===== src/rtl/pixproc_pkg.sv =====
`default_nettype none
// ============================================================================
//  Module      : pixproc_pkg
//  Description : Shared constants, FSM state type and ret_o field positions
//                for the pixel threshold counter.
//  Revision    : 1.0 - initial release
// ============================================================================
package pixproc_pkg;

    localparam int PIX_W        = 8;
    localparam int WORD_W       = 256;
    localparam int PIX_PER_WORD = WORD_W / PIX_W;

    // Layout of the 32-bit status word returned to the host
    localparam int RET_W     = 32;
    localparam int DONE_BIT  = 31;
    localparam int OVF_BIT   = 30;
    localparam int BUSY_BIT  = 29;
    localparam int RET_CNT_W = 24;

    typedef enum logic [1:0] {
        IDLE = 2'd0,
        RUN  = 2'd1,
        DONE = 2'd2
    } state_e;

endpackage : pixproc_pkg
`default_nettype wire


===== src/rtl/word_fifo.sv =====
`default_nettype none
// ============================================================================
//  Module      : word_fifo
//  Description : Synchronous FIFO with register-file storage, full/empty
//                flags and a synchronous flush. A push while full is taken
//                only when a pop happens in the same cycle.
//  Revision    : 1.0 - initial release
// ============================================================================
module word_fifo #(
    parameter int WIDTH = 256,
    parameter int DEPTH = 4
) (
    input  logic             clk_i,
    input  logic             rst_ni,
    input  logic             flush_i,
    input  logic             push_i,
    input  logic             pop_i,
    input  logic [WIDTH-1:0] wdata_i,
    output logic [WIDTH-1:0] rdata_o,
    output logic             full_o,
    output logic             empty_o
);

    localparam int AW = (DEPTH > 1) ? $clog2(DEPTH) : 1;
    localparam int CW = AW + 1;

    logic [WIDTH-1:0] mem_q [DEPTH];
    logic [AW-1:0]    wr_ptr_q;
    logic [AW-1:0]    rd_ptr_q;
    logic [CW-1:0]    cnt_q;
    logic             do_push;
    logic             do_pop;

    assign empty_o = (cnt_q == '0);
    assign full_o  = (cnt_q == CW'(DEPTH));
    assign do_pop  = pop_i & ~empty_o;
    assign do_push = push_i & (~full_o | do_pop);
    assign rdata_o = mem_q[rd_ptr_q];

    // Pointer and occupancy bookkeeping; flush empties the queue in one cycle
    always_ff @(posedge clk_i or negedge rst_ni) begin
        if (!rst_ni) begin
            wr_ptr_q <= '0;
            rd_ptr_q <= '0;
            cnt_q    <= '0;
        end else if (flush_i) begin
            wr_ptr_q <= '0;
            rd_ptr_q <= '0;
            cnt_q    <= '0;
        end else begin
            if (do_push) wr_ptr_q <= wr_ptr_q + AW'(1);
            if (do_pop)  rd_ptr_q <= rd_ptr_q + AW'(1);
            case ({do_push, do_pop})
                2'b10:   cnt_q <= cnt_q + CW'(1);
                2'b01:   cnt_q <= cnt_q - CW'(1);
                default: cnt_q <= cnt_q;
            endcase
        end
    end

    // Storage write; contents need no reset because occupancy gates reads
    always_ff @(posedge clk_i) begin
        if (do_push && !flush_i) begin
            mem_q[wr_ptr_q] <= wdata_i;
        end
    end

endmodule : word_fifo
`default_nettype wire


===== src/rtl/pixel_threshold_counter.sv =====
`default_nettype none
// ============================================================================
//  Module      : pixel_threshold_counter
//  Description : Buffers 256-bit pixel words, serializes them PIX_PER_CYCLE
//                pixels per clock and counts pixels strictly above a
//                threshold over a frame of word_count words.
//  Revision    : 1.0 - initial release
// ============================================================================
module pixel_threshold_counter
    import pixproc_pkg::*;
#(
    parameter int FIFO_DEPTH    = 4,
    parameter int PIX_PER_CYCLE = 4,
    parameter int CNT_W         = 24
) (
    input  logic              clk_clk,
    input  logic              reset_reset_n,
    input  logic [WORD_W-1:0] data_i,
    input  logic              datavalid_i,
    input  logic [31:0]       trigger_i,
    input  logic [PIX_W-1:0]  threshold_i,
    input  logic [15:0]       word_count_i,
    output logic [RET_W-1:0]  ret_o
);

    localparam int BEATS   = PIX_PER_WORD / PIX_PER_CYCLE;
    localparam int BEAT_W  = (BEATS > 1) ? $clog2(BEATS) : 1;
    localparam int POP_W   = $clog2(PIX_PER_CYCLE + 1);
    localparam int SLICE_W = PIX_PER_CYCLE * PIX_W;

    // Control state
    state_e              state_q, state_d;
    logic                trig0_q;
    logic [PIX_W-1:0]    thr_q;
    logic [15:0]         wc_q;
    logic [15:0]         words_q;
    logic                ovf_q;
    logic [CNT_W-1:0]    count_q;

    // Serializer
    logic [WORD_W-1:0]   ser_q;
    logic [BEAT_W-1:0]   beat_q;
    logic                ser_vld_q;

    // Compare pipeline stage 1
    logic                s1_vld_q;
    logic [PIX_PER_CYCLE-1:0] hits_q;
    logic [POP_W-1:0]    pop_q;

    // Combinational control
    logic                start_edge;
    logic                abort;
    logic                start_go;
    logic                flush;
    logic                capture;
    logic                ovf_set;
    logic                ser_last;
    logic                ser_load;
    logic                frame_done;
    logic [PIX_PER_CYCLE-1:0] hits;
    logic [POP_W-1:0]    pop;
    logic [CNT_W:0]      cnt_sum;

    logic                fifo_full;
    logic                fifo_empty;
    logic [WORD_W-1:0]   fifo_rdata;

    // Upper trigger bits and the per-pixel hit vector are kept for debug only
    logic                unused_ok;
    assign unused_ok = ^{trigger_i[31:2], hits_q};

    assign start_edge = trigger_i[0] & ~trig0_q;
    assign abort      = trigger_i[1];
    // Abort outranks a simultaneous start; a start in RUN is not a restart
    assign start_go   = start_edge & ~abort & (state_q != RUN);
    assign flush      = abort | start_go;
    assign capture    = (state_q == RUN) & ~abort & datavalid_i & (words_q < wc_q);
    assign ser_last   = ser_vld_q & (beat_q == BEAT_W'(BEATS - 1));
    assign ser_load   = ~flush & ~fifo_empty & (~ser_vld_q | ser_last);
    // A word is lost only if the FIFO stays full after this cycle's pop
    assign ovf_set    = capture & fifo_full & ~ser_load;
    assign frame_done = (words_q == wc_q) & fifo_empty & ~ser_vld_q & ~s1_vld_q;

    word_fifo #(
        .WIDTH (WORD_W),
        .DEPTH (FIFO_DEPTH)
    ) u_fifo (
        .clk_i   (clk_clk),
        .rst_ni  (reset_reset_n),
        .flush_i (flush),
        .push_i  (capture),
        .pop_i   (ser_load),
        .wdata_i (data_i),
        .rdata_o (fifo_rdata),
        .full_o  (fifo_full),
        .empty_o (fifo_empty)
    );

    // Next-state logic: abort returns to IDLE from anywhere
    always_comb begin
        state_d = state_q;
        if (abort) begin
            state_d = IDLE;
        end else begin
            case (state_q)
                IDLE:    if (start_edge) state_d = RUN;
                RUN:     if (frame_done) state_d = DONE;
                DONE:    if (start_edge) state_d = RUN;
                default: state_d = IDLE;
            endcase
        end
    end

    // State register and start-edge history
    always_ff @(posedge clk_clk or negedge reset_reset_n) begin
        if (!reset_reset_n) begin
            state_q <= IDLE;
            trig0_q <= 1'b0;
        end else begin
            state_q <= state_d;
            trig0_q <= trigger_i[0];
        end
    end

    // Frame parameters, received-word count and sticky overflow
    always_ff @(posedge clk_clk or negedge reset_reset_n) begin
        if (!reset_reset_n) begin
            thr_q   <= '0;
            wc_q    <= '0;
            words_q <= '0;
            ovf_q   <= 1'b0;
        end else if (start_go) begin
            thr_q   <= threshold_i;
            wc_q    <= word_count_i;
            words_q <= '0;
            ovf_q   <= 1'b0;
        end else begin
            if (capture) words_q <= words_q + 16'd1;
            if (ovf_set) ovf_q   <= 1'b1;
        end
    end

    // Serializer: reload straight from the FIFO on the last beat to avoid bubbles
    always_ff @(posedge clk_clk or negedge reset_reset_n) begin
        if (!reset_reset_n) begin
            ser_q     <= '0;
            beat_q    <= '0;
            ser_vld_q <= 1'b0;
        end else if (flush) begin
            beat_q    <= '0;
            ser_vld_q <= 1'b0;
        end else if (ser_load) begin
            ser_q     <= fifo_rdata;
            beat_q    <= '0;
            ser_vld_q <= 1'b1;
        end else if (ser_vld_q) begin
            if (ser_last) begin
                ser_vld_q <= 1'b0;
            end else begin
                ser_q  <= ser_q >> SLICE_W;
                beat_q <= beat_q + BEAT_W'(1);
            end
        end
    end

    // Strict greater-than compare on the current beat's pixels
    for (genvar i = 0; i < PIX_PER_CYCLE; i++) begin : g_cmp
        assign hits[i] = (ser_q[i*PIX_W +: PIX_W] > thr_q);
    end

    // Popcount of the hit bits for this beat
    always_comb begin
        pop = '0;
        for (int i = 0; i < PIX_PER_CYCLE; i++) begin
            pop = pop + POP_W'(hits[i]);
        end
    end

    // Compare stage 1: register hit bits and their popcount
    always_ff @(posedge clk_clk or negedge reset_reset_n) begin
        if (!reset_reset_n) begin
            s1_vld_q <= 1'b0;
            hits_q   <= '0;
            pop_q    <= '0;
        end else begin
            s1_vld_q <= ser_vld_q & ~flush;
            hits_q   <= hits;
            pop_q    <= pop;
        end
    end

    assign cnt_sum = {1'b0, count_q} + (CNT_W + 1)'(pop_q);

    // Compare stage 2: saturating accumulate; only a start clears the count
    always_ff @(posedge clk_clk or negedge reset_reset_n) begin
        if (!reset_reset_n) begin
            count_q <= '0;
        end else if (start_go) begin
            count_q <= '0;
        end else if (s1_vld_q) begin
            count_q <= cnt_sum[CNT_W] ? {CNT_W{1'b1}} : cnt_sum[CNT_W-1:0];
        end
    end

    // Status word: flags from state/overflow, count zero-extended into 24 bits
    always_comb begin
        ret_o                       = '0;
        ret_o[DONE_BIT]             = (state_q == DONE);
        ret_o[OVF_BIT]              = ovf_q;
        ret_o[BUSY_BIT]             = (state_q == RUN);
        ret_o[RET_CNT_W-1:0]        = RET_CNT_W'(count_q);
    end

endmodule : pixel_threshold_counter
`default_nettype wire


===== config.mk =====
export PLATFORM = ihp-sg13g2
export DESIGN_NAME = pixel_threshold_counter
export DESIGN_NICKNAME = d
export VERILOG_FILES = /design/src/rtl/pixproc_pkg.sv /design/src/rtl/word_fifo.sv /design/src/rtl/pixel_threshold_counter.sv
export SDC_FILE = /design/constraint.sdc
export NUM_CORES = 1
export LEC_CHECK = 0
export ABC_AREA = 1
export BUFFER_PORTS_ARGS = -buffer_cell sg13g2_buf_2
export CORE_UTILIZATION = 50
export CTS_BUF_LIST = sg13g2_buf_16
export CTS_CLUSTER_SIZE = 4
export DETAILED_ROUTE_END_ITERATION = 8
export GPL_TIMING_DRIVEN = 0
export PLACE_DENSITY = 0.7
export REMOVE_ABC_BUFFERS = 1
export SYNTH_ARGS = -nofsm -noshare
export SYNTH_HDL_FRONTEND = slang
export SYNTH_HIERARCHICAL = 1
export SYNTH_SLANG_ARGS = --single-unit

===== constraint.sdc =====
create_clock -name clk_clk -period 5.5 [get_ports clk_clk]
set_clock_uncertainty 0.05 [all_clocks]
set_input_delay 0.55 -clock clk_clk [delete_from_list [all_inputs] [get_ports clk_clk]]
set_output_delay 0.55 -clock clk_clk [all_outputs]
set_load 0.02 [all_outputs]

# == Word level (Yosys, flattened, before mapping) ==
# Memory sizes are Yosys's and may differ from the RTL's.
# Cells that the tools add are included.
# W data, S select, Z words.
# classes
n_eq_ne,12
bitwise,28
order_cmp,5
add_sub_neg,10
muxes,30
n_reduce_logical,16
# ops
operator,n
$mux W256,3
$mux W24,3
$gt A8 B8 Y1,4
$mux W16,2
$add A24 B3 Y25,1
$and A1 B1 Y1,17
$add A16 B1 Y16 const B,1
$eq A16 B16 Y1,1
$lt A16 B16 Y1,1
$mux W3,5
$mux W2,7
$reduce_bool A2 Y1,6
$mux W1,8
$not A1 Y1,8
$add A3 B1 Y3 const B,2
$eq A3 B3 Y1 const B,2
$ne A3 B2 Y1 const B,2
$pmux W3 S2,1
$reduce_bool A3 Y1,2
$add A2 B1 Y2 const B,2
$eq A2 B1 Y1 const B,2
$eq A2 B2 Y1 const B,2
$ne A2 B1 Y1 const B,2
$pmux W2 S2,1
13 further kinds,16
# word_totals
word_cells,117
ff_bits,339
output_inout_bits,32
memories,1
ramBits,1024
# mem_list
name,depth,word_bits,read_ports,rd_clocked_by_memory_dff,wr,line_no,rtl
u_fifo.mem_q,4,256,1,0,1,word_fifo.sv:27,logic [WIDTH-1:0] mem_q [DEPTH];

# == Depth between registers and ports, before layout ==
# Gate-level depths: netlist (run 1).
# logic_depth
word_depth,14
mapped_depth,20
mapped_depth_nobuf,17

# == Cells and area by module ==
# Netlist (run 1), hierarchy kept.
# by_module_without_submodules
module,cells_each,area_per_inst_um2,instances,seq_area_each_um2
word_fifo,5076,87908.9,1,50507.5
pixel_threshold_counter,1907,29144.3,1,16264.3

# == Worst setup path after synthesis (run 1) ==
# OpenSTA, ideal clock, no wires.
# synth_timing
kind,input to register
startpoint,input port trigger_i[0]
endpoint,memory u_fifo.mem_q[0][100]
required_time_ps,5324
arrival_time_ps,2237
path_slack_ps,3087
n_path_buf,8
path_stages,19
path_cell_list,nand2b_1 > nor2_1 > nor2_1 > nand2_1 > nor2_1 > buf_1 > buf_1 > buf_1 > buf_2 > inv_1 > nand3_1 > nand2_2 > inv_4 > nand4_1 > buf_8 > buf_16 > buf_16 > buf_16 > o21ai_1
# synth_via
elab_chain_cells,13
elab_cells_between_ends,14
cone_classes,2 x mux; 10 x bitwise; 2 x reduce/logical
# synth_lines
item,line_no,rtl
"start, declared",pixel_threshold_counter.sv:20,"input logic [31:0] trigger_i,"
$and A1 B1 Y1,pixel_threshold_counter.sv:72,assign start_edge = trigger_i[0] & ~trig0_q;
$and A1 B1 Y1 (2 in a row),pixel_threshold_counter.sv:75,assign start_go = start_edge & ~abort & (state_q != RUN);
$or A1 B1 Y1,pixel_threshold_counter.sv:76,assign flush = abort | start_go;
$not A1 Y1 (no source line),-,
$and A1 B1 Y1 (2 in a row),pixel_threshold_counter.sv:79,assign ser_load = ~flush & ~fifo_empty & (~ser_vld_q | ser_last);
via ser_load,pixel_threshold_counter.sv:58,logic ser_load;
$and A1 B1 Y1,word_fifo.sv:36,assign do_pop = pop_i & ~empty_o;
$or A1 B1 Y1,word_fifo.sv:37,assign do_push = push_i & (~full_o | do_pop);
$and A1 B1 Y1,word_fifo.sv:37,
$logic_and A1 B1 Y1,word_fifo.sv:63,if (do_push && !flush_i) begin
$mux W1,word_fifo.sv:63,
$mux W1 (implied by the code),word_fifo.sv:64,mem_q[wr_ptr_q] <= wdata_i;
"end, declared",word_fifo.sv:27,
# The timed path passes the listed nets, and every way through them passes these cells.

# == Final worst setup path (run 1) ==
# layout_timing
startpoint,register state_q[0]
endpoint,register ser_q[129]
# layout_via
elab_chain_cells,8
elab_cells_between_ends,10
cone_classes,2 x eq/ne; 1 x mux; 5 x bitwise; 2 x reduce/logical
# layout_lines
item,line_no,rtl
"start, declared",pixel_threshold_counter.sv:32,"state_e state_q, state_d;"
"start signal, assigned",pixel_threshold_counter.sv:120,state_q <= state_d;
$ne A2 B1 Y1 (*),pixel_threshold_counter.sv:75,
$and A1 B1 Y1 (*),pixel_threshold_counter.sv:75,
$or A1 B1 Y1 (*),pixel_threshold_counter.sv:76,
via flush,pixel_threshold_counter.sv:54,logic flush;
$not A1 Y1 (no source line) (*),-,
$and A1 B1 Y1 (2 in a row),pixel_threshold_counter.sv:79,
$ne A2 B1 Y1 (no source line) / $reduce_bool A2 Y1 (equally long branches),-,
$reduce_and A3 Y1 (no source line),-,
"end signal, assigned",pixel_threshold_counter.sv:153,ser_q <= fifo_rdata;
"end signal, assigned",pixel_threshold_counter.sv:160,ser_q <= ser_q >> SLICE_W;
"end, declared",pixel_threshold_counter.sv:41,logic [WORD_W-1:0] ser_q;
# The timed path passes the listed nets; every way through them passes the cells marked *.
# A chain may end at the register's enable or synchronous reset.

==> flow_metrics.env, run 1 <==
export IMPL_outcome="complete, but fails checks"
export IMPL_violations="fanout limit"
export IMPL_worst_pin_slew_ns=0.649
export IMPL_tap_cells=0
export IMPL_hp_class="input pin to register"
export IMPL_syn_avg_cell_area_um2=16.8
export IMPL_postCtsSetupRepairBufs=0
export IMPL_yosys_warnings=4
export IMPL_vias=56200
export IMPL_clkPwrFrac_pct=46.4
export IMPL_cts_tree="done"
export IMPL_cts_resized=0
export IMPL_io_pin_count=347
export IMPL_rsz0062_at_grt="no"
export IMPL_fin_nets=9413
export IMPL_clockRootBuffer="buf_16"
export IMPL_yosys_most_used_dff="dfrbpq_1"
export IMPL_cp_max_fo=8
export IMPL_setup_violations=0
export IMPL_fin_crit_ns=3.69
export IMPL_power_leakage_nw=6450
export IMPL_drive_above_1_share_pct=8.60
export IMPL_worstSkewPairLatency_ns=0.45
export IMPL_route_antenna_remaining_nets=0
export IMPL_power_density_nw_per_um2=244
export IMPL_timing_fmax_mhz=271
export IMPL_io_buffers=311
export IMPL_holdBufCountCts=0
export IMPL_routedWlPerCell_um=30.7
export IMPL_cts_buffers=422
export IMPL_wl_metal3_mm=120
export IMPL_die_h_um=519
export IMPL_wl_metal2_mm=142
export IMPL_arrival_ns=3.95
export IMPL_wl_metal4_mm=18.3
export IMPL_slew_headroom_pct=74.1
export IMPL_grt_pass1_vias=56100
export IMPL_gr_total_overflow=0
export IMPL_placementRows=127
export IMPL_drtIter0Drc=3509
export IMPL_seq_area_um2=66800
export IMPL_clk_pin_slew_ns=0.02
export IMPL_antenna_found_initial=6
export IMPL_via_per_inst=6.15
export IMPL_finalMaxSlewViolations=0
export IMPL_switching_share_pct=19.8
export IMPL_final_hold_viol_count=0
export IMPL_globalplace_congestion=0.500
export IMPL_ff2ff_setup_slack_ns=1.81
export IMPL_ys_types=31
export IMPL_die_w_um=519
export IMPL_synth_seq_cells=1363
export IMPL_required_ns=5.76
export IMPL_stdcell_area_um2=146000
export IMPL_netlist_area_um2=117000
export IMPL_min_period_over_period_pct=67.1
export IMPL_grt_util_all_layers_pct=13.1
export IMPL_grt_max_degree=17
export IMPL_synthCells=6983
export IMPL_start_util_pct=50.5
export IMPL_tns_ns=0
export IMPL_maxCapViolCount=0
export IMPL_htreeDepth=6
export IMPL_p_seq_share_pct=44.2
export IMPL_worst_ir_drop_vdd_mv=8.23
export IMPL_core_um2=232000
export IMPL_cts_buffer_depth=4
export IMPL_combPwrFrac_pct=9.4
export IMPL_critPathKind="register to register"
export IMPL_end_kind="register"
export IMPL_syn2layout_area_growth_pct=24.9
export IMPL_drv_fanout=1
export IMPL_placedInstanceArea_um2=125000
export IMPL_synth_seq_area_share_pct=57.0
export IMPL_dp_hpwl_mm=205
export IMPL_grt_pass1_wl_mm=418
export IMPL_switching_power_mw=7.07
export IMPL_cts_sinks=1363
export IMPL_fillers=11300
export IMPL_final_cell_mix="nand2_1, o21ai_1, dfrbpq_1, tiehi, buf_1"
export IMPL_dieArea_um2=269000
export IMPL_drcViolationCount=0
export IMPL_p_int_mw=28.7
export IMPL_critPathLaunchType="register"
export IMPL_multi_input_area_um2=38400
export IMPL_drtPass1Iterations=5
export IMPL_final_common_cell="nand2_1"
export IMPL_wl_mm=281
## final timing paths
check	from	to	cells after the start
setup / recovery	state_q[0]$_DFFE_PN0P_	ser_q[129]$_DFFE_PN0P_	19
hold / removal	trigger_i[0]	trig0_q$_DFF_PN0_	1
setup reg to reg	state_q[0]$_DFFE_PN0P_	ser_q[129]$_DFFE_PN0P_	19
hold reg to reg	words_q[1]$_DFFE_PN0P_	words_q[1]$_DFFE_PN0P_	2
max in group asynchronous	reset_reset_n	ser_q[164]$_DFFE_PN0P_	6
min in group asynchronous	reset_reset_n	ser_q[79]$_DFFE_PN0P_	3
## area by class of cell
type                    count  share of cell area [%]
diodes                      3                  0.0112
inverters                 592                    2.21
clock buffers             465                    14.4
multi-input cells        4489                    26.2
clock inverters             1                 0.00372
tie cells                1029                    5.11
flip-flops and latches   1363                    45.7
repair buffers           1201                    6.35
## worst max-delay path: stages, from the launching register on
cell      delay [ns]
dfrbpq_1        0.18
inv_1           0.04
nor2_1          0.10
nor2_1          0.08
nor2_1          0.16
inv_1           0.13
a21oi_1         0.10
buf_1           0.32
buf_1           0.36
buf_1           0.27
inv_1           0.07
buf_1           0.24
buf_1           0.30
buf_1           0.22
buf_1           0.25
buf_1           0.21
buf_1           0.21
a21oi_1         0.11
o21ai_1         0.07
o21ai_1         0.05
## flip-flops by register name, summed over array words and instances, names as in the netlist
register,flops
thr_q,8
wc_q,16
u_fifo/cnt_q,3
u_fifo/wr_ptr_q,2
state_q,2
beat_q,3
ser_vld_q,1
s1_vld_q,1
count_q,24
ser_q,256
words_q,16
trig0_q,1
u_fifo/mem_q,1024
u_fifo/rd_ptr_q,2
ovf_q,1
pop_q,3
## synth_stat cells, types with 5 or more instances
master	n	area [um^2]
buf_16	42	1910
xnor2_1	17	247
a221oi_1	8	116
nand4_1	10	109
buf_2	12	109
nand3_1	24	218
nand2b_1	11	99.8
buf_1	287	2080
nand2_2	5	54.4
inv_1	591	3220
buf_8	192	4530
a22oi_1	364	3950
a21oi_1	774	7020
dfrbpq_1	1363	66800
nor2b_1	12	109
nor2_1	63	457
nor3_1	13	118
nand2_1	1788	13000
o21ai_1	1371	12400
mux2_1	13	236
## routing by layer
layer   part of all wire, %  vias up  track usage (%)
Metal2                   51    26400             32.3
Metal1                    -    27800                -
Metal4                  6.5       37             1.07
Metal5                 0.12        -                0
Metal3                   43     2083             20.2
## power groups by stage
stage	clock (mW)	sequential (mW)	combinational [mW]
5_1_grt	17.0	15.9	3.79
6_report	16.6	15.8	3.37
3_5_place_dp	0	15.9	3.30
2_1_floorplan	0	15.9	2.41
3_3_place_gp	0	16.2	4.30
4_1_cts	16.6	15.8	3.35
## through the flow
stage	hold WS, ns	cells	setup slack (ns)	utilization, %	total power, mW
floorplan	0.212	7473	-11.84	-	18.3
global placement	0.226	7784	-30.10	51.1	20.5
detailed placement	0.228	8674	1.45	53.9	19.2
CTS	0.0135	9140	1.69	63.0	35.7
global route	0.0107	9140	1.42	63.0	36.7
finish	0.147	9143	1.81	63.0	35.7
## cells by family (layout without fill, tap and decap cells)
| family | Yosys count | after routing | synth area share [%] |
|---|---|---|---|
| buffers and inverters | 1129 | 2259 | 10.2 |
| XOR/XNOR | 20 | 20 | 0.248 |
| multiplexers | 13 | 13 | 0.202 |
| AO/OA/AOI/OAI | 2519 | 2519 | 20.1 |
| other | 2 | 1032 | 0.0124 |
| AND/OR/NAND/NOR | 1937 | 1937 | 12.2 |
| flip-flops | 1363 | 1363 | 57.0 |
(Power assumes the default switching activity.)
==> run 2, diff against run 1 <==
==> constraint.sdc (replaced) <==
create_clock -name clk_clk -period 3.44 [get_ports clk_clk]
set_clock_uncertainty 0.05 [all_clocks]
set_input_delay 0.344 -clock clk_clk [delete_from_list [all_inputs] [get_ports clk_clk]]
set_output_delay 0.344 -clock clk_clk [all_outputs]
set_load 0.02 [all_outputs]
==> flow_metrics.env, run 2 (synthesis results as in run 1) <==
export IMPL_outcome="complete, but fails checks"
export IMPL_violations="fanout limit"
export IMPL_fin_crit_ns=3.15
export IMPL_crit_path_top_delay_cell="dlygate4sd3_1"
export IMPL_rr_endpoint="u_fifo/mem_q[2][186]$_DFFE_PP_"
export IMPL_cts_buffer_depth=4
export IMPL_r2r_start="words_q[7]$_DFFE_PN0P_"
export IMPL_dieArea_um2=269000
export IMPL_wl_mm=283
export IMPL_placementRows=127
export IMPL_arrival_ns=3.42
export IMPL_antenna_found_initial=6
export IMPL_final_cell_mix="nand2_1, o21ai_1, dfrbpq_1, tiehi, buf_1"
export IMPL_ff2ff_setup_slack_ns=0.38
export IMPL_largest_register_ffs=1024
export IMPL_die_h_um=519
export IMPL_vias=57100
export IMPL_drive_above_1_share_pct=8.59
export IMPL_critPathMaxStageDelay_ns=0.35
export IMPL_clk_pin_slew_ns=0.02
export IMPL_clockRootBuffer="buf_16"
export IMPL_fin_hold_ws_ns=0.106
export IMPL_cp_endpoint="ser_q[121]$_DFFE_PN0P_"
export IMPL_drv_fanout=1
export IMPL_reg_largest_list="u_fifo/mem_q: 1024 flops, ser_q: 256 flops, count_q: 24 flops"
export IMPL_io_buffers=311
export IMPL_syn2layout_area_growth_pct=27.8
export IMPL_worst_ir_drop_vdd_mv=13.1
export IMPL_worstPathCellList="dlygate4sd3_1 -> buf_2 -> nand2b_1 -> nor2_1 -> nor2_1 -> nand2_1 -> nor2_1 -> buf_2 -> buf_2 -> inv_1 -> buf_1 -> buf_1 -> buf_1 -> buf_1 -> buf_1 -> a21oi_1 -> o21ai_1 -> o21ai_1"
export IMPL_worstSkewPairLatency_ns=0.45
export IMPL_crit_family="buffers and inverters"
export IMPL_cp_startpoint="trigger_i[0]"
export IMPL_final_hold_viol_count=0
export IMPL_drcViolationCount=0
export IMPL_via_per_inst=6.10
export IMPL_combPwrFrac_pct=9.7
export IMPL_busiest_layer="Metal2"
export IMPL_grtUsagemetal2_pct=32.6
export IMPL_p_seq_share_pct=44.1
export IMPL_switching_power_mw=11.3
export IMPL_critPathLaunchType="input pin"
export IMPL_grt_pass1_vias=56900
export IMPL_cts_tree="done"
export IMPL_timing_fmax_mhz=317
export IMPL_setup_violations=0
export IMPL_p_int_mw=46.0
export IMPL_drtPass1Iterations=5
export IMPL_worstSetupPathDepth=18
export IMPL_routedWlPerCell_um=30.3
export IMPL_switching_share_pct=19.8
export IMPL_grtUsagemetal3_pct=20.2
export IMPL_gr_total_overflow=0
export IMPL_slew_headroom_pct=81.4
export IMPL_end_kind="register"
export IMPL_rsz0062_at_grt="no"
export IMPL_globalplace_congestion=0.500
export IMPL_start_util_pct=50.5
export IMPL_finalMaxSlewViolations=0
export IMPL_grt_pass1_wl_mm=422
export IMPL_htreeDepth=6
export IMPL_power_density_nw_per_um2=383
export IMPL_critPathKind="input pin to register"
export IMPL_cts_buffers=422
export IMPL_hold_start="data_i[133]"
export IMPL_clkPwrFrac_pct=46.2
export IMPL_hp_class="input pin to register"
export IMPL_fin_nets=9620
export IMPL_die_w_um=519
export IMPL_min_period_over_period_pct=91.6
export IMPL_drtIter0Drc=3536
export IMPL_grt_max_degree=17
export IMPL_grt_use_metal4_pct=1.09
export IMPL_power_leakage_nw=6320
export IMPL_cp_max_fo=8
export IMPL_route_antenna_remaining_nets=0
export IMPL_multi_input_area_um2=38400
export IMPL_core_um2=232000
export IMPL_top_register="u_fifo/mem_q"
export IMPL_maxCapViolCount=0
export IMPL_io_pin_count=347
export IMPL_dp_hpwl_mm=205
export IMPL_required_ns=3.71
export IMPL_worst_pin_slew_ns=0.467
export IMPL_seq_area_um2=66800
export IMPL_total_power_mw=57.3
export IMPL_cts_sinks=1363
export IMPL_tap_cells=0
export IMPL_crit_top_cell="buf_1"
export IMPL_fillers=11100
export IMPL_path_buf_inv=10
export IMPL_ff2ff_path_depth=21
export IMPL_final_common_cell="nand2_1"
export IMPL_grt_util_all_layers_pct=13.2
-- run 2: metal layers --
metal / up-vias / wire length [um]
Metal2: 26900 / 145000
Metal1: 28200 / -
Metal5: - / 280
Metal4: 43 / 17400
Metal3: 1955 / 121000
-- run 2: worst min-delay path by stage --
stage	end	slack (ns)	depth (start not counted)
final	u_fifo/mem_q[3][133]$_DFFE_PP_	0.11	3
after global routing	u_fifo/mem_q[1][3]$_DFFE_PP_	0.01	3
after CTS	u_fifo/mem_q[1][3]$_DFFE_PP_	0.0007	3
after detailed placement	words_q[1]$_DFFE_PN0P_	0.23	2
after global placement	beat_q[1]$_DFFE_PN0P_	0.23	1
after floorplan	beat_q[1]$_DFFE_PN0P_	0.21	1
-- run 2: final cells by class --
type                    instances  area share, %
repair buffers               1408           8.48
inverters                     592           2.16
flip-flops and latches       1363           44.6
multi-input cells            4489           25.6
clock buffers                 465           14.1
tie cells                    1029           4.99
clock inverters                 1        0.00364
diodes                          3         0.0109
-- run 2: power by group through the flow --
stage | clock, mW | combinational, mW | sequential, mW
after floorplan | 0 | 3.85 | 25.4
after global placement | 0 | 5.86 | 25.8
after detailed placement | 0 | 5.27 | 25.4
after CTS | 26.5 | 5.50 | 25.3
after global routing | 27.2 | 6.21 | 25.4
final | 26.5 | 5.55 | 25.3
-- run 2: what timing repair did --
action,4_1_cts,5_1_grt
hold buffers,204,0
setup buffers,2,3
hold endpoints to repair,631,0
gates resized for setup,4,10
endpoints found under the setup margin,189,136
-- run 2: tightest hold or removal path: stages --
cell and delay [ns]:
buf_2 0.06, inv_1 0.08, o21ai_1 0.08
-- run 2: metrics by stage --
step	area [um^2]	TNS, ns	std cells	utilization [%]	setup WS (ns)
after CTS	150000	0	9346	64.5	0.0280
after global routing	150000	0	9347	64.5	0.0462
after floorplan	116000	-	7473	-	-13.75
final	150000	0	9350	64.5	0.289
after global placement	119000	-	7784	51.1	-32.16
after detailed placement	125000	-24.80	8674	53.9	-0.407
==> run 3, diff against run 2 <==
--- a/config.mk
+++ b/config.mk
@@ -16,5 +16,4 @@
 export REMOVE_ABC_BUFFERS = 1
 export SYNTH_ARGS = -nofsm -noshare
 export SYNTH_HDL_FRONTEND = slang
-export SYNTH_HIERARCHICAL = 1
 export SYNTH_SLANG_ARGS = --single-unit
==> flow_metrics.env, run 3 <==
export IMPL_outcome="complete, but fails checks"
export IMPL_violations="fanout limit"
export IMPL_slew_headroom_pct=83.4
export IMPL_start_util_pct=50.3
export IMPL_drtPass1Iterations=5
export IMPL_synthDominantCellAreaShare_pct=58.3
export IMPL_min_period_over_period_pct=93.3
export IMPL_vias=57100
export IMPL_synth_most_common_cell="o21ai_1"
export IMPL_worstSkewPairLatency_ns=0.45
export IMPL_reg_largest_list="u_fifo.mem_q: 1024 flops, ser_q: 256 flops, count_q: 24 flops"
export IMPL_crit_family="buffers and inverters"
export IMPL_fin_crit_ns=3.21
export IMPL_largest_register_ffs=1024
export IMPL_clockRootBuffer="buf_16"
export IMPL_dieArea_um2=264000
export IMPL_grt_max_degree=17
export IMPL_final_hold_viol_count=0
export IMPL_wl_mm=281
export IMPL_gr_total_overflow=0
export IMPL_power_leakage_nw=6040
export IMPL_tap_cells=0
export IMPL_yosys_most_used_dff="dfrbpq_1"
export IMPL_netlist_area_um2=115000
export IMPL_cts_buffer_depth=4
export IMPL_arrival_ns=3.46
export IMPL_finalMaxSlewViolations=0
export IMPL_die_h_um=514
export IMPL_antenna_found_initial=3
export IMPL_cts_buffers=422
export IMPL_dp_hpwl_mm=203
export IMPL_drive_above_1_share_pct=9.18
export IMPL_placedInstanceArea_um2=126000
export IMPL_io_buffers=311
export IMPL_drv_fanout=1
export IMPL_fin_nets=9676
export IMPL_stdcell_area_um2=150000
export IMPL_final_cell_mix="o21ai_1, nand2_1, dfrbpq_1, tiehi, buf_1"
export IMPL_grt_util_all_layers_pct=13.4
export IMPL_yosys_warnings=1
export IMPL_cp_endpoint="u_fifo.mem_q[1][140]$_DFFE_PP_"
export IMPL_synth_top_cells_by_count="o21ai_1, nand2_1, dfrbpq_1"
export IMPL_grt_pass1_wl_mm=419
export IMPL_worstSetupPathDepth=25
export IMPL_post_route_util_pct=66.0
export IMPL_placedCellCount=8726
export IMPL_required_ns=3.69
export IMPL_fin_hold_ws_ns=0.104
export IMPL_timing_fmax_mhz=312
export IMPL_worst_ir_drop_vdd_mv=31.7
export IMPL_globalplace_congestion=0.485
export IMPL_hp_class="input pin to register"
export IMPL_end_kind="register"
export IMPL_critPathKind="register to register"
export IMPL_pre_cts_ws_ns=-0.726
export IMPL_cts_tree="done"
export IMPL_grt_pass1_vias=56600
export IMPL_syn_avg_cell_area_um2=16.2
export IMPL_drcViolationCount=0
export IMPL_io_pin_count=347
export IMPL_final_cells=9404
export IMPL_final_common_cell="o21ai_1"
export IMPL_total_power_mw=57.2
export IMPL_placementRows=126
export IMPL_synth_seq_cells=1363
export IMPL_ff2ff_setup_slack_ns=0.23
export IMPL_via_per_inst=6.07
export IMPL_critPathLaunchType="register"
export IMPL_drtIter0Drc=3432
export IMPL_syn2layout_area_growth_pct=31.2
export IMPL_setup_violations=0
export IMPL_htreeDepth=6
export IMPL_rr_endpoint="u_fifo.mem_q[1][140]$_DFFE_PP_"
export IMPL_fin_ws_ns=0.230
export IMPL_tns_ns=0
export IMPL_cts_sinks=1363
export IMPL_routedWlPerCell_um=29.9
export IMPL_r2r_start="words_q[3]$_DFFE_PN0P_"
export IMPL_top_register="u_fifo.mem_q"
export IMPL_crit_path_top_delay_cell="buf_1"
export IMPL_ff2ff_path_depth=25
export IMPL_core_um2=228000
export IMPL_power_density_nw_per_um2=381
export IMPL_synthCells=7070
export IMPL_critPathMaxStageDelay_ns=0.27
export IMPL_synthTopCellsByArea="dfrbpq_1, o21ai_1, nand2_1, a21oi_1, inv_1"
export IMPL_clk_pin_slew_ns=0.02
export IMPL_synth_seq_area_share_pct=58.3
export IMPL_maxCapViolCount=0
export IMPL_crit_top_cell="buf_1"
export IMPL_die_w_um=514
export IMPL_cp_max_fo=8
export IMPL_cp_startpoint="words_q[3]$_DFFE_PN0P_"
export IMPL_ys_types=32
export IMPL_path_buf_inv=8
export IMPL_yosys_area_top_type="dfrbpq_1"
export IMPL_route_antenna_remaining_nets=0
export IMPL_worst_pin_slew_ns=0.415
## run 3: cell types whose count changed in the layout (fill, tap and decap cells not counted), moves of 6 or more
cell      change
o21ai_1     +233
nand2_1     -204
a22oi_1     -170
a21o_1       +76
inv_1        +56
buf_1        -30
buf_2        +27
nor3_1       +23
nand2_2      +22
nor2_1       +21
mux2_1       -10
a221oi_1      +7
nand2b_1      +7
inv_2         +6
## run 3: how the worst min path moves through the flow
stage	start	end	slack, ns	depth (start not counted)
after floorplan	u_fifo.mem_q[0][230]$_DFFE_PP_	u_fifo.mem_q[0][230]$_DFFE_PP_	0.22	2
after global placement	u_fifo.mem_q[1][230]$_DFFE_PP_	u_fifo.mem_q[1][230]$_DFFE_PP_	0.23	2
after detailed placement	u_fifo.mem_q[0][116]$_DFFE_PP_	u_fifo.mem_q[0][116]$_DFFE_PP_	0.23	2
after CTS	data_i[157]	u_fifo.mem_q[1][157]$_DFFE_PP_	0.0003	3
after global routing	data_i[65]	u_fifo.mem_q[2][65]$_DFFE_PP_	0.002	3
final	data_i[149]	u_fifo.mem_q[1][149]$_DFFE_PP_	0.10	3
## run 3: worst min-delay path, delay by kind of cell
kind            cells  cell delay, ns
compound gates      1            0.08
buf+inv             2            0.14
## run 3: what timing repair did
| item | 4_1_cts | 5_1_grt |
|---|---|---|
| endpoints found under the setup margin | 572 | 302 |
| setup buffers | 6 | 8 |
| gates resized for setup | 16 | 35 |
| hold endpoints to repair | 561 | 28 |
| hold buffers | 189 | 14 |
| pin swaps | 1 | 2 |
## run 3: power by group
group / internal [mW] / total (mW) / switching [mW]
sequential: 25.0 / 25.7 / 0.691
clock: 19.6 / 26.5 / 6.90
combinational: 1.75 / 5.02 / 3.27
total: 46.3 / 57.2 / 10.9
## run 3: per-layer routing
metal	vias to the layer above	wire length, um	track usage, %
Metal5	-	296	0.0295
Metal4	26	15400	0.754
Metal2	26800	143000	32.5
Metal1	28300	-	-
Metal3	2016	122000	21.2
## run 3: cell type report
| type | instances | area, um^2 |
|---|---|---|
| Inverter | 653 | 3570 |
| Timing Repair Buffer | 1408 | 12800 |
| Antenna cell | 1 | 5.44 |
| Tie cell | 1029 | 7470 |
| Clock inverter | 1 | 5.44 |
| Sequential cell | 1363 | 66800 |
| Clock buffer | 465 | 21100 |
| Multi-Input combinational cell | 4484 | 38600 |
| Fill cell | 10600 | 77400 |
## run 3: cells by family (layout without fill, tap and decap cells)
group	after synthesis	count (layout)	synth area share [%]
compound gates	2665	2665	21.7
simple gates	1796	1796	11.7
flops	1363	1363	58.3
buf+inv	1221	2527	8.00
xor+xnor	20	20	0.253
mux	3	3	0.0475
other cells	2	1030	0.0127
